`src/rtl/mips_pkg.sv`:
```
// rtl/mips_pkg.sv - shared MIPS core constants, widths and fetch FSM state type
package mips_pkg;

    localparam int PC_W   = 8;
    localparam int INST_W = 32;
    localparam int DATA_W = 8;

    localparam logic [5:0] OP_LW    = 6'd35;
    localparam logic [5:0] OP_ADDIU = 6'd9;
    localparam logic [5:0] OP_BEQ   = 6'd4;
    localparam logic [5:0] OP_BNE   = 6'd5;
    localparam logic [5:0] OP_JAL   = 6'd3;
    localparam logic [5:0] OP_J     = 6'd2;

    localparam logic [5:0] FN_ADDU  = 6'd33;
    localparam logic [5:0] FN_SLT   = 6'd42;
    localparam logic [5:0] FN_JR    = 6'd8;

    typedef enum logic [1:0] {
        ST_IDLE = 2'd0,
        ST_RUN  = 2'd1,
        ST_END  = 2'd2
    } fetch_state_t;

endpackage

```
`src/rtl/mips_fetch_fifo.sv`:
```
// rtl/mips_fetch_fifo.sv - synchronous prefetch FIFO of {pc, inst} entries
module mips_fetch_fifo #(
    parameter int W     = 40,
    parameter int DEPTH = 2,
    parameter int CNT_W = $clog2(DEPTH + 1)
) (
    input  logic             clk,
    input  logic             rst_n,
    input  logic             push,
    input  logic [W-1:0]     push_data,
    input  logic             pop,
    input  logic             flush,
    output logic [W-1:0]     head_data,
    output logic [CNT_W-1:0] count,
    output logic             full,
    output logic             empty
);

    localparam int PTR_W = (DEPTH > 1) ? $clog2(DEPTH) : 1;

    logic [W-1:0]     slots [DEPTH];
    logic [PTR_W-1:0] wr_ptr;
    logic [PTR_W-1:0] rd_ptr;
    logic             do_push;
    logic             do_pop;

    function automatic logic [PTR_W-1:0] next_ptr(input logic [PTR_W-1:0] p);
        return (p == PTR_W'(DEPTH - 1)) ? '0 : p + 1'b1;
    endfunction

    assign empty     = (count == '0);
    assign full      = (count == CNT_W'(DEPTH));
    assign do_pop    = pop && !empty;
    // A full FIFO still accepts a push when the head leaves on the same edge.
    assign do_push   = push && (!full || do_pop);
    assign head_data = slots[rd_ptr];

    always_ff @(posedge clk) begin
        if (!rst_n) begin
            wr_ptr <= '0;
            rd_ptr <= '0;
            count  <= '0;
            for (int i = 0; i < DEPTH; i++) begin
                slots[i] <= '0;
            end
        end else if (flush) begin
            wr_ptr <= '0;
            rd_ptr <= '0;
            count  <= '0;
        end else begin
            if (do_push) begin
                slots[wr_ptr] <= push_data;
                wr_ptr        <= next_ptr(wr_ptr);
            end
            if (do_pop) begin
                rd_ptr <= next_ptr(rd_ptr);
            end
            case ({do_push, do_pop})
                2'b10:   count <= count + 1'b1;
                2'b01:   count <= count - 1'b1;
                default: count <= count;
            endcase
        end
    end

endmodule

```
`src/rtl/mips_fetch_unit.sv`:
```
// rtl/mips_fetch_unit.sv - instruction memory, prefetch and redirect front end
module mips_fetch_unit #(
    parameter int IMEM_DEPTH = 11,
    parameter int PC_W       = mips_pkg::PC_W,
    parameter int INST_W     = mips_pkg::INST_W,
    parameter int FIFO_DEPTH = 2
) (
    input  logic              clk,
    input  logic              rst_n,
    input  logic              load_en,
    input  logic [PC_W-1:0]   load_addr,
    input  logic [INST_W-1:0] load_data,
    input  logic              start,
    output logic              inst_valid,
    input  logic              inst_ready,
    output logic [INST_W-1:0] inst,
    output logic [PC_W-1:0]   inst_pc,
    input  logic              redir_valid,
    input  logic [PC_W-1:0]   redir_pc,
    output logic              done
);

    import mips_pkg::*;

    localparam int CNT_W = $clog2(FIFO_DEPTH + 1);
    localparam int AW    = (IMEM_DEPTH > 1) ? $clog2(IMEM_DEPTH) : 1;
    localparam logic [PC_W-1:0] END_PC   = PC_W'(IMEM_DEPTH);
    localparam logic [CNT_W:0]  FIFO_CAP = (CNT_W + 1)'(FIFO_DEPTH);

    fetch_state_t state;
    fetch_state_t state_next;

    logic [INST_W-1:0]      mem [IMEM_DEPTH];
    logic [PC_W-1:0]        fetch_pc;
    logic [PC_W-1:0]        rd_pc;
    logic                   inflight;
    logic                   done_q;

    logic                   redirect;
    logic                   issue;
    logic                   load_write;
    logic                   fifo_push;
    logic                   fifo_pop;
    logic                   fifo_full;
    logic                   fifo_empty;
    logic [CNT_W-1:0]       fifo_count;
    logic [PC_W+INST_W-1:0] head;
    logic [CNT_W:0]         occupancy;

    // Entries already committed to the FIFO after this edge; counting the pop
    // lets a new read go out every cycle while the core drains at full rate.
    assign fifo_pop  = inst_valid && inst_ready;
    assign occupancy = {1'b0, fifo_count} + {{CNT_W{1'b0}}, inflight}
                     - {{CNT_W{1'b0}}, fifo_pop};

    always_comb begin
        state_next = state;
        redirect   = 1'b0;
        issue      = 1'b0;
        load_write = 1'b0;
        unique case (state)
            ST_IDLE: begin
                load_write = load_en && (load_addr < END_PC);
                if (start) begin
                    state_next = ST_RUN;
                end
            end
            ST_RUN, ST_END: begin
                if (redir_valid) begin
                    redirect   = 1'b1;
                    state_next = ST_RUN;
                end else if (state == ST_RUN) begin
                    issue = (fetch_pc < END_PC) && (occupancy < FIFO_CAP);
                    if ((fetch_pc >= END_PC) && !inflight && fifo_empty) begin
                        state_next = ST_END;
                    end
                end
            end
            default: state_next = ST_IDLE;
        endcase
    end

    assign fifo_push = inflight && !redirect;

    always_ff @(posedge clk) begin
        if (!rst_n) begin
            state  <= ST_IDLE;
            done_q <= 1'b0;
        end else begin
            state  <= state_next;
            done_q <= (state_next == ST_END);
        end
    end

    always_ff @(posedge clk) begin
        if (!rst_n) begin
            fetch_pc <= '0;
            rd_pc    <= '0;
            inflight <= 1'b0;
        end else if (redirect) begin
            fetch_pc <= redir_pc;
            inflight <= 1'b0;
        end else begin
            inflight <= issue;
            if (issue) begin
                rd_pc    <= fetch_pc;
                fetch_pc <= fetch_pc + 1'b1;
            end
        end
    end

    always_ff @(posedge clk) begin
        if (rst_n && load_write) begin
            mem[load_addr[AW-1:0]] <= load_data;
        end
    end

    mips_fetch_fifo #(
        .W     (PC_W + INST_W),
        .DEPTH (FIFO_DEPTH),
        .CNT_W (CNT_W)
    ) u_fifo (
        .clk       (clk),
        .rst_n     (rst_n),
        .push      (fifo_push),
        .push_data ({rd_pc, mem[rd_pc[AW-1:0]]}),
        .pop       (fifo_pop),
        .flush     (redirect),
        .head_data (head),
        .count     (fifo_count),
        .full      (fifo_full),
        .empty     (fifo_empty)
    );

    assign inst_valid = !fifo_empty;
    assign inst       = head[INST_W-1:0];
    assign inst_pc    = head[PC_W+INST_W-1:INST_W];
    assign done       = done_q;

endmodule

```
`config.mk`:
```
export PLATFORM = ihp-sg13g2
export DESIGN_NAME = mips_fetch_unit
export DESIGN_NICKNAME = d
export VERILOG_FILES = /design/src/rtl/mips_pkg.sv /design/src/rtl/mips_fetch_fifo.sv /design/src/rtl/mips_fetch_unit.sv
export SDC_FILE = /design/constraint.sdc
export NUM_CORES = 1
export LEC_CHECK = 0
export CORE_MARGIN = 17
export CORE_UTILIZATION = 57
export CTS_BUF_LIST = sg13g2_buf_4 sg13g2_buf_8
export CTS_CLUSTER_DIAMETER = 40
export CTS_CLUSTER_SIZE = 7
export DETAILED_ROUTE_END_ITERATION = 10
export DONT_BUFFER_PORTS = 1
export PLACE_DENSITY = 0.79
export RECOVER_POWER = 100
export SYNTH_ARGS = -nofsm -noshare
export SYNTH_HDL_FRONTEND = slang
export SYNTH_HIERARCHICAL = 1
export SYNTH_SLANG_ARGS = --single-unit
```
`constraint.sdc`:
```
create_clock -name clk -period 1.7 [get_ports clk]
set_input_delay 0.17 -clock clk [delete_from_list [all_inputs] [get_ports clk]]
set_output_delay 0.17 -clock clk [all_outputs]
set_load 0.01 [all_outputs]
```
==> results of run 1 <==
-- timing repair --
item                       CTS  global route
hold endpoints to repair   371             1
setup endpoints to repair    0           168
setup buffers                0            10
gates resized for setup      0            26
hold buffers                45             1
-- per-stage QoR --
stage	setup slack [ps]	power (mW)	setup TNS, ps
finish	81.3	24.8	0
detailed placement	23.5	15.7	0
floorplan	74.3	15.7	0
global placement	64.0	15.7	0
CTS	14.4	24.8	0
global route	-72.3	25.4	-6120
-- cells in the final DEF, fill, tap and decap left out, drive strengths merged, types with 2 or more instances in the layout --
| cell | count |
|---|---|
| and2 | 81 |
| nand3 | 11 |
| mux4 | 64 |
| nor3 | 8 |
| nor4 | 8 |
| dlygate4sd3 | 46 |
| nor2 | 52 |
| mux2 | 504 |
| nand2 | 45 |
| nand3b | 3 |
| a221oi | 4 |
| a21oi | 113 |
| inv | 63 |
| o21ai | 15 |
| nand2b | 42 |
| nor2b | 4 |
| and3 | 7 |
| tiehi | 460 |
| buf | 355 |
| xor2 | 2 |
| dfrbpq | 460 |
-- power breakdown --
group          switching [mW]  internal [mW]
combinational           0.413          0.355
clock                    3.40           5.67
sequential             0.0805           14.9
total                    3.89           20.9
-- sequential cells by signal, indices dropped and copies added (netlist names), named ones only --
name,flops
u_fifo/count,2
rd_pc,8
state,2
u_fifo/rd_ptr,1
u_fifo/slots,80
u_fifo/wr_ptr,1
fetch_pc,8
inflight,1
mem,352
-- final cells by class --
| cell class | count | area (um2) |
|---|---|---|
| clock buffer | 128 | 3020 |
| clock inverter | 53 | 388 |
| fill | 2757 | 20100 |
| inverter | 10 | 56.2 |
| multi-input combinational | 969 | 15200 |
| sequential | 460 | 22500 |
| tie | 460 | 3340 |
| timing repair buffer | 273 | 3840 |
-- path summary, 6_finish.rpt --
kind | depth (start not counted) | startpoint | to | slack (ps)
worst max register to register | 9 | state[1] | mem[4][5] | 80
worst max-delay path | 9 | state[1] | mem[4][5] | 80
worst min-delay path | 2 | rst_n | u_fifo/slots[1][33] | 20
worst min register to register | 1 | rd_pc[7] | rd_pc[7] | 300
-- metal layers --
metal | vias up | share of wire [%]
Metal1 | 7110 | -
Metal2 | 6196 | 53
Metal3 | 156 | 45
Metal4 | 0 | 1.4
Metal5 | - | 0
==> qor.yml, run 1 <==
floorplan:
  coreArea_um2: 68500
  initial_core_util_pct: 57.6
  io_pins: 96
  num_rows: 69
  tap_cells: 0
  die_width_um: 297
  die_y_um: 297
  die-area_um2: 88200
critical_path:
  crit_required_ps: 1930
  critPathBufInv: 4
  path_delay_family: "simple AND/OR/NAND/NOR gates"
  max_stage_delay_ps: 220
  worstSetupEndpointType: "register"
  critical_path.cell_chain: "or4_1, nor4_2, buf_2, nand3b_1, buf_4, nor3_2, buf_2, buf_8, mux2_1"
  slowest_stage: "or4_1"
  crit_top_cell: "buf_2"
  crit_fanout: 8
  cp.arrival_ps: 1850
  startpoint_type: "register"
  crit_type: "register to register"
timing:
  slew_headroom_pct: 87.0
  slew_viol_final: 0
  max_freq_mhz: 618
  final-hold-violation-count: 0
  rsz0062_at_grt: "yes"
  setup_viol: 0
  holdWs_ps: 23.2
  period_share_pct: 95.2
  worst_pin_slew_ps: 327
  skew_ps: 6.11
  drv_fanout: 1
  period_needed_ps: 1620
routing:
  wl_mm: 69.7
  route.vias.total: 13462
  metal2_length_mm: 37.0
  ant_nets: 0
  first_pass_iters: 4
  drt_iter0_drc: 573
  drc: 0
  routedWlPerCell_um: 29.6
  wl_metal3_mm: 31.7
  wl_metal4_mm: 1.00
  vias_per_cell: 5.72
placement:
  dp_hpwl_mm: 49.2
  port_buffers: 0
  place_inst: 2083
  place_area_um2: 43900
  gp_congestion: 0.463
finish:
  fin_area_um2: 48400
  final_cells: 2353
  num_antenna_cells: 0
  layout.nets: 2335
  finish.utilization_pct: 70.7
  drive_gt1_share_pct: 12.2
  area_growth_syn_to_layout_pct: 22.8
global_route:
  use_metal2_pct: 24.1
  antenna_found_initial: 0
  metal3_usage_pct: 16.4
  grt_overflow: 0
  busiest_layer: "Metal2"
  grt_max_degree: 87
  use_metal4_pct: 0.0483
  grt_pass1_vias: 14548
  grt_pass1_wl_mm: 104
  grt_usage_pct: 9.95
clock_network:
  cts_tree: "done"
  clock_path_buffers: 3
  clock-root-buffer: "buf_8"
  clock_sinks: 460
  clk_latency_ps: 350
  cts_max_level: 4
  cts-buffers-inserted: 107
  clkTransAtPathRegs_ps: 30
pwr:
  power_density_nw_per_um2: 513
  p_leak_nw: 1630
  ir_drop_v: 0.00615
logic_synthesis:
  synthCells: 1585
  yosys_warnings: 4
  syn_area_um2: 39400
  syn_area_per_cell_um2: 24.9
outcome:
  status: "finished with violations"
  violations: "fanout limit"
flow_run:
  cap_violations: 0
hold_path:
  hp-class: "input port to register"
No activity file was read; power rests on OpenSTA's default activity.
==> inputs of run 2 (changes only) <==
--- a/config.mk
+++ b/config.mk
@@ -12,6 +12,7 @@
 export CTS_CLUSTER_SIZE = 7
 export DETAILED_ROUTE_END_ITERATION = 10
 export DONT_BUFFER_PORTS = 1
+export HOLD_SLACK_MARGIN = 0.12
 export PLACE_DENSITY = 0.79
 export RECOVER_POWER = 100
 export SYNTH_ARGS = -nofsm -noshare
==> qor.yml, run 2 (same netlist as run 1, synthesis figures left out) <==
finish:
  final_common_cell: "mux2_1"
  drive_gt1_share_pct: 12.4
  layout.nets: 2356
  num_antenna_cells: 0
  area_growth_syn_to_layout_pct: 23.9
  largest_reg_flops: 352
  final_cell_mix: "mux2_1, tiehi, dfrbpq_1"
clock_network:
  clock_sinks: 460
  clkTransAtPathRegs_ps: 30
  clk_latency_ps: 350
  clock-root-buffer: "buf_8"
  clock_path_buffers: 3
  cts-buffers-inserted: 107
  cts_tree: "done"
  cts_max_level: 4
floorplan:
  coreArea_um2: 68500
  tap_cells: 0
  die_y_um: 297
  initial_core_util_pct: 57.6
  die_width_um: 297
  die-area_um2: 88200
  io_pins: 96
  num_rows: 69
timing:
  period_needed_ps: 1640
  worst_pin_slew_ps: 347
  final-hold-violation-count: 0
  skew_ps: 8.39
  tns_ps: 0
  max_freq_mhz: 610
  drv_fanout: 1
  rsz0062_at_grt: "yes"
  period_share_pct: 96.4
  slew_viol_final: 0
  slew_headroom_pct: 86.2
  setup_viol: 0
pwr:
  power_density_nw_per_um2: 509
  finalPower_mw: 24.9
  ir_drop_v: 0.00619
  p_leak_nw: 1620
outcome:
  status: "finished with violations"
  violations: "fanout limit"
placement:
  port_buffers: 0
  dp_hpwl_mm: 49.2
  gp_congestion: 0.463
routing:
  routedWlPerCell_um: 29.6
  drc: 0
  ant_nets: 0
  vias_per_cell: 5.73
  route.vias.total: 13593
  drt_iter0_drc: 560
  first_pass_iters: 4
  wl_mm: 70.3
global_route:
  grt_pass1_wl_mm: 105
  grt_max_degree: 86
  antenna_found_initial: 0
  grt_usage_pct: 9.98
  grt_overflow: 0
  grt_pass1_vias: 14581
critical_path:
  worstSetupEndpointType: "register"
  critical_path.cell_chain: "buf_1, xor2_1, nand2_1, inv_1, nor2_1, o21ai_1, nor3_2, buf_1, buf_4, mux2_1"
  cp.arrival_ps: 1870
  startpoint_type: "register"
  crit_required_ps: 1930
  crit_top_cell: "buf_1"
  slowest_stage: "buf_1"
  crit_type: "register to register"
  crit_fanout: 8
  max_stage_delay_ps: 210
flow_run:
  cap_violations: 0
hold_path:
  hp-class: "input port to register"
run 2: changes by cell type in the layout (fill, tap and decap cells not counted), sizes merged:
cell and change:
buf +15, dlygate4sd3 +6
run 2: final timing paths:
kind,startpoint,endpoint,slack [ps],depth (start not counted)
max,state[1],u_fifo/slots[1][24],60,10
min,load_addr[0],mem[7][2],170,4
max reg2reg,state[1],u_fifo/slots[1][24],60,10
min reg2reg,rd_pc[6],rd_pc[6],300,1
run 2: per-layer routing:
metal / routed length, um / up-vias / GRT usage, %
Metal5: 5 / - / 0
Metal4: 1150 / 3 / 0.0483
Metal3: 31900 / 186 / 16.4
Metal2: 37200 / 6250 / 24.2
Metal1: - / 7154 / -
run 2: timing repair:
item / 4_1_cts / 5_1_grt
setup buffers: 0 / 9
endpoints found under the hold margin: 455 / 0
setup endpoints to repair: 0 / 168
resized for setup: 0 / 25
hold buffers: 52 / 0
run 2: where the power goes:
| part | switching (mW) | internal (mW) | total, mW |
|---|---|---|---|
| registers | 0.0801 | 14.9 | 15.0 |
| logic | 0.435 | 0.369 | 0.804 |
| clock network | 3.41 | 5.67 | 9.08 |
| total | 3.92 | 20.9 | 24.9 |
run 2: worst max-delay path, delay by kind of cell (launching register included):
| family | cells | cell delay [ps] |
|---|---|---|
| xor gates and xnor gates | 1 | 140 |
| muxes | 1 | 180 |
| and+or+nand+nor | 3 | 330 |
| AOI/OAI and AO/OA | 1 | 130 |
| buffers and inverters | 4 | 550 |
| DFF | 1 | 180 |
run 2: area by class of cell:
| cell class | instances | area, um2 |
|---|---|---|
| Sequential cell | 460 | 22500 |
| Timing Repair Buffer | 294 | 4260 |
| Tie cell | 460 | 3340 |
| Fill cell | 2720 | 19700 |
| Clock buffer | 128 | 3020 |
| Inverter | 10 | 56.2 |
| Clock inverter | 53 | 388 |
| Multi-Input combinational cell | 969 | 15200 |
run 2: per-stage QoR:
step / setup WS, ps / hold slack, ps / utilization (%) / area, um2 / std cells
2_1_floorplan: 74.3 / 269 / - / 42700 / 2043
3_3_place_gp: 64.0 / 281 / 64.2 / 43900 / 2083
3_5_place_dp: 23.5 / 286 / 64.2 / 43900 / 2083
4_1_cts: 4.26 / 144 / 70.4 / 48200 / 2316
5_1_grt: -72.5 / 133 / 71.3 / 48800 / 2374
6_report: 60.5 / 172 / 71.3 / 48800 / 2374
==> inputs of run 3 (changes only) <==
--- a/config.mk
+++ b/config.mk
@@ -6,15 +6,16 @@
 export NUM_CORES = 1
 export LEC_CHECK = 0
 export CORE_MARGIN = 17
-export CORE_UTILIZATION = 57
+export CORE_UTILIZATION = 60
 export CTS_BUF_LIST = sg13g2_buf_4 sg13g2_buf_8
 export CTS_CLUSTER_DIAMETER = 40
 export CTS_CLUSTER_SIZE = 7
 export DETAILED_ROUTE_END_ITERATION = 10
 export DONT_BUFFER_PORTS = 1
 export HOLD_SLACK_MARGIN = 0.12
-export PLACE_DENSITY = 0.79
+export PLACE_DENSITY = 0.8
 export RECOVER_POWER = 100
+export SKIP_CTS_REPAIR_TIMING = 1
 export SYNTH_ARGS = -nofsm -noshare
 export SYNTH_HDL_FRONTEND = slang
 export SYNTH_HIERARCHICAL = 1
==> constraint.sdc (replaced) <==
create_clock -name clk -period 1.8 [get_ports clk]
set_input_delay 0.18 -clock clk [delete_from_list [all_inputs] [get_ports clk]]
set_output_delay 0.18 -clock clk [all_outputs]
set_load 0.01 [all_outputs]
==> qor.yml, run 3 (same netlist as run 1, synthesis figures left out) <==
routing:
  route.vias.total: 13285
  drc: 0
  vias_per_cell: 5.74
  routedWlPerCell_um: 29.5
  drt_iter0_drc: 674
  first_pass_iters: 5
  ant_nets: 0
  wl_mm: 68.4
timing:
  period_share_pct: 98.6
  holdWs_ps: -36.9
  drv_fanout: 33
  max_freq_mhz: 564
  skew_ps: 12.0
  slew_viol_final: 0
  final-hold-violation-count: 11
  period_needed_ps: 1770
  worst_pin_slew_ps: 470
  tns_ps: 0
  slew_headroom_pct: 81.2
  setup_viol: 0
  rsz0062_at_grt: "yes"
finish:
  finish.utilization_pct: 74.2
  area.sequential_um2: 22500
  final_cell_mix: "mux2_1, tiehi, dfrbpq_1"
  fill_cells: 2411
  area_growth_syn_to_layout_pct: 21.9
  layout.nets: 2300
  final_cells: 2316
  drive_gt1_share_pct: 12.2
  num_antenna_cells: 0
  largest_reg_flops: 352
  fin_area_um2: 48100
  multi_input_area_um2: 15200
  final_common_cell: "mux2_1"
floorplan:
  initial_core_util_pct: 60.8
  die_y_um: 290
  die_width_um: 290
  tap_cells: 0
  die-area_um2: 84300
  num_rows: 67
  io_pins: 96
  coreArea_um2: 64800
global_route:
  busiest_layer: "Metal2"
  grt_pass1_vias: 14183
  grt_max_degree: 93
  metal3_usage_pct: 16.5
  grt_overflow: 0
  grt_usage_pct: 10.3
  grt_pass1_wl_mm: 103
  use_metal4_pct: 0.213
  antenna_found_initial: 0
  use_metal2_pct: 25.6
pwr:
  p_leak_nw: 1430
  power_density_nw_per_um2: 487
  finalPower_mw: 23.4
  ir_drop_v: 0.00882
critical_path:
  max_stage_delay_ps: 390
  cp.arrival_ps: 2010
  crit_fanout: 90
  crit_top_cell: "buf_2"
  startpoint_type: "input port"
  crit_required_ps: 2030
  slowest_stage: "dlygate4sd3_1"
  critical_path.cell_chain: "dlygate4sd3_1, buf_16, inv_2, nor4_2, buf_2, nand3b_1, buf_2, buf_1, nor2_2, buf_2, buf_4, mux2_1"
  worstSetupEndpointType: "register"
  crit_type: "input port to register"
clock_network:
  clock-root-buffer: "buf_8"
  cts-buffers-inserted: 105
  cts_tree: "done"
  clock_path_buffers: 3
  clk_latency_ps: 350
  clkTransAtPathRegs_ps: 30
  clock_sinks: 460
  cts_max_level: 4
outcome:
  violations: "hold timing, fanout limit"
  status: "finished with violations"
placement:
  port_buffers: 0
  dp_hpwl_mm: 49.4
  place_inst: 2062
  place_area_um2: 43100
  gp_congestion: 0.468
flow_run:
  cap_violations: 0
hold_path:
  hp-class: "input port to register"
## run 3: cell count changes in the layout (fill, tap and decap cells not counted), moves of 4 or more
cell,before,now
inv_2,29,18
buf_8,178,167
buf_2,27,41
inv_1,25,31
buf_16,18,14
buf_1,133,84
## run 3: per-stage QoR
stage	hold slack, ps	setup WS (ps)
after floorplan	269	174
after global placement	280	39.8
after detailed placement	287	-9.05
after CTS	-95.8	-35.7
after global routing	-79.7	-103
final	-36.9	26.0
## run 3: cell type report
type,instances,area share (%)
Clock inverter,48,0.710
Tie cell,460,6.95
Multi-Input combinational cell,969,31.7
Sequential cell,460,46.9
Clock buffer,129,6.33
Inverter,10,0.117
Timing Repair Buffer,240,7.32
## run 3: path summary, 6_finish.rpt
path	from	to	slack, ps	depth (start not counted)
setup reg to reg	state[1]	mem[7][17]	40	10
setup / recovery	rst_n	mem[7][17]	30	12
hold / removal	load_data[23]	mem[9][23]	-40	1
hold reg to reg	rd_pc[4]	rd_pc[4]	290	1
## run 3: critical path: cells and delay by family
kind | cells | cell delay (ps)
multiplexers | 1 | 160
buffers and inverters | 8 | 1230
AND/OR/NAND/NOR | 3 | 400
## run 3: routing by layer
metal / up-vias / routed length (um)
Metal2: 6054 / 37200
Metal4: 0 / 1190
Metal5: - / 0
Metal3: 209 / 30000
Metal1: 7022 / -
## run 3: report_power, final
| group | total (mW) | switching [mW] | internal (mW) |
|---|---|---|---|
| Clock | 8.52 | 3.15 | 5.37 |
| Combinational | 0.717 | 0.391 | 0.326 |
| Sequential | 14.2 | 0.0739 | 14.1 |
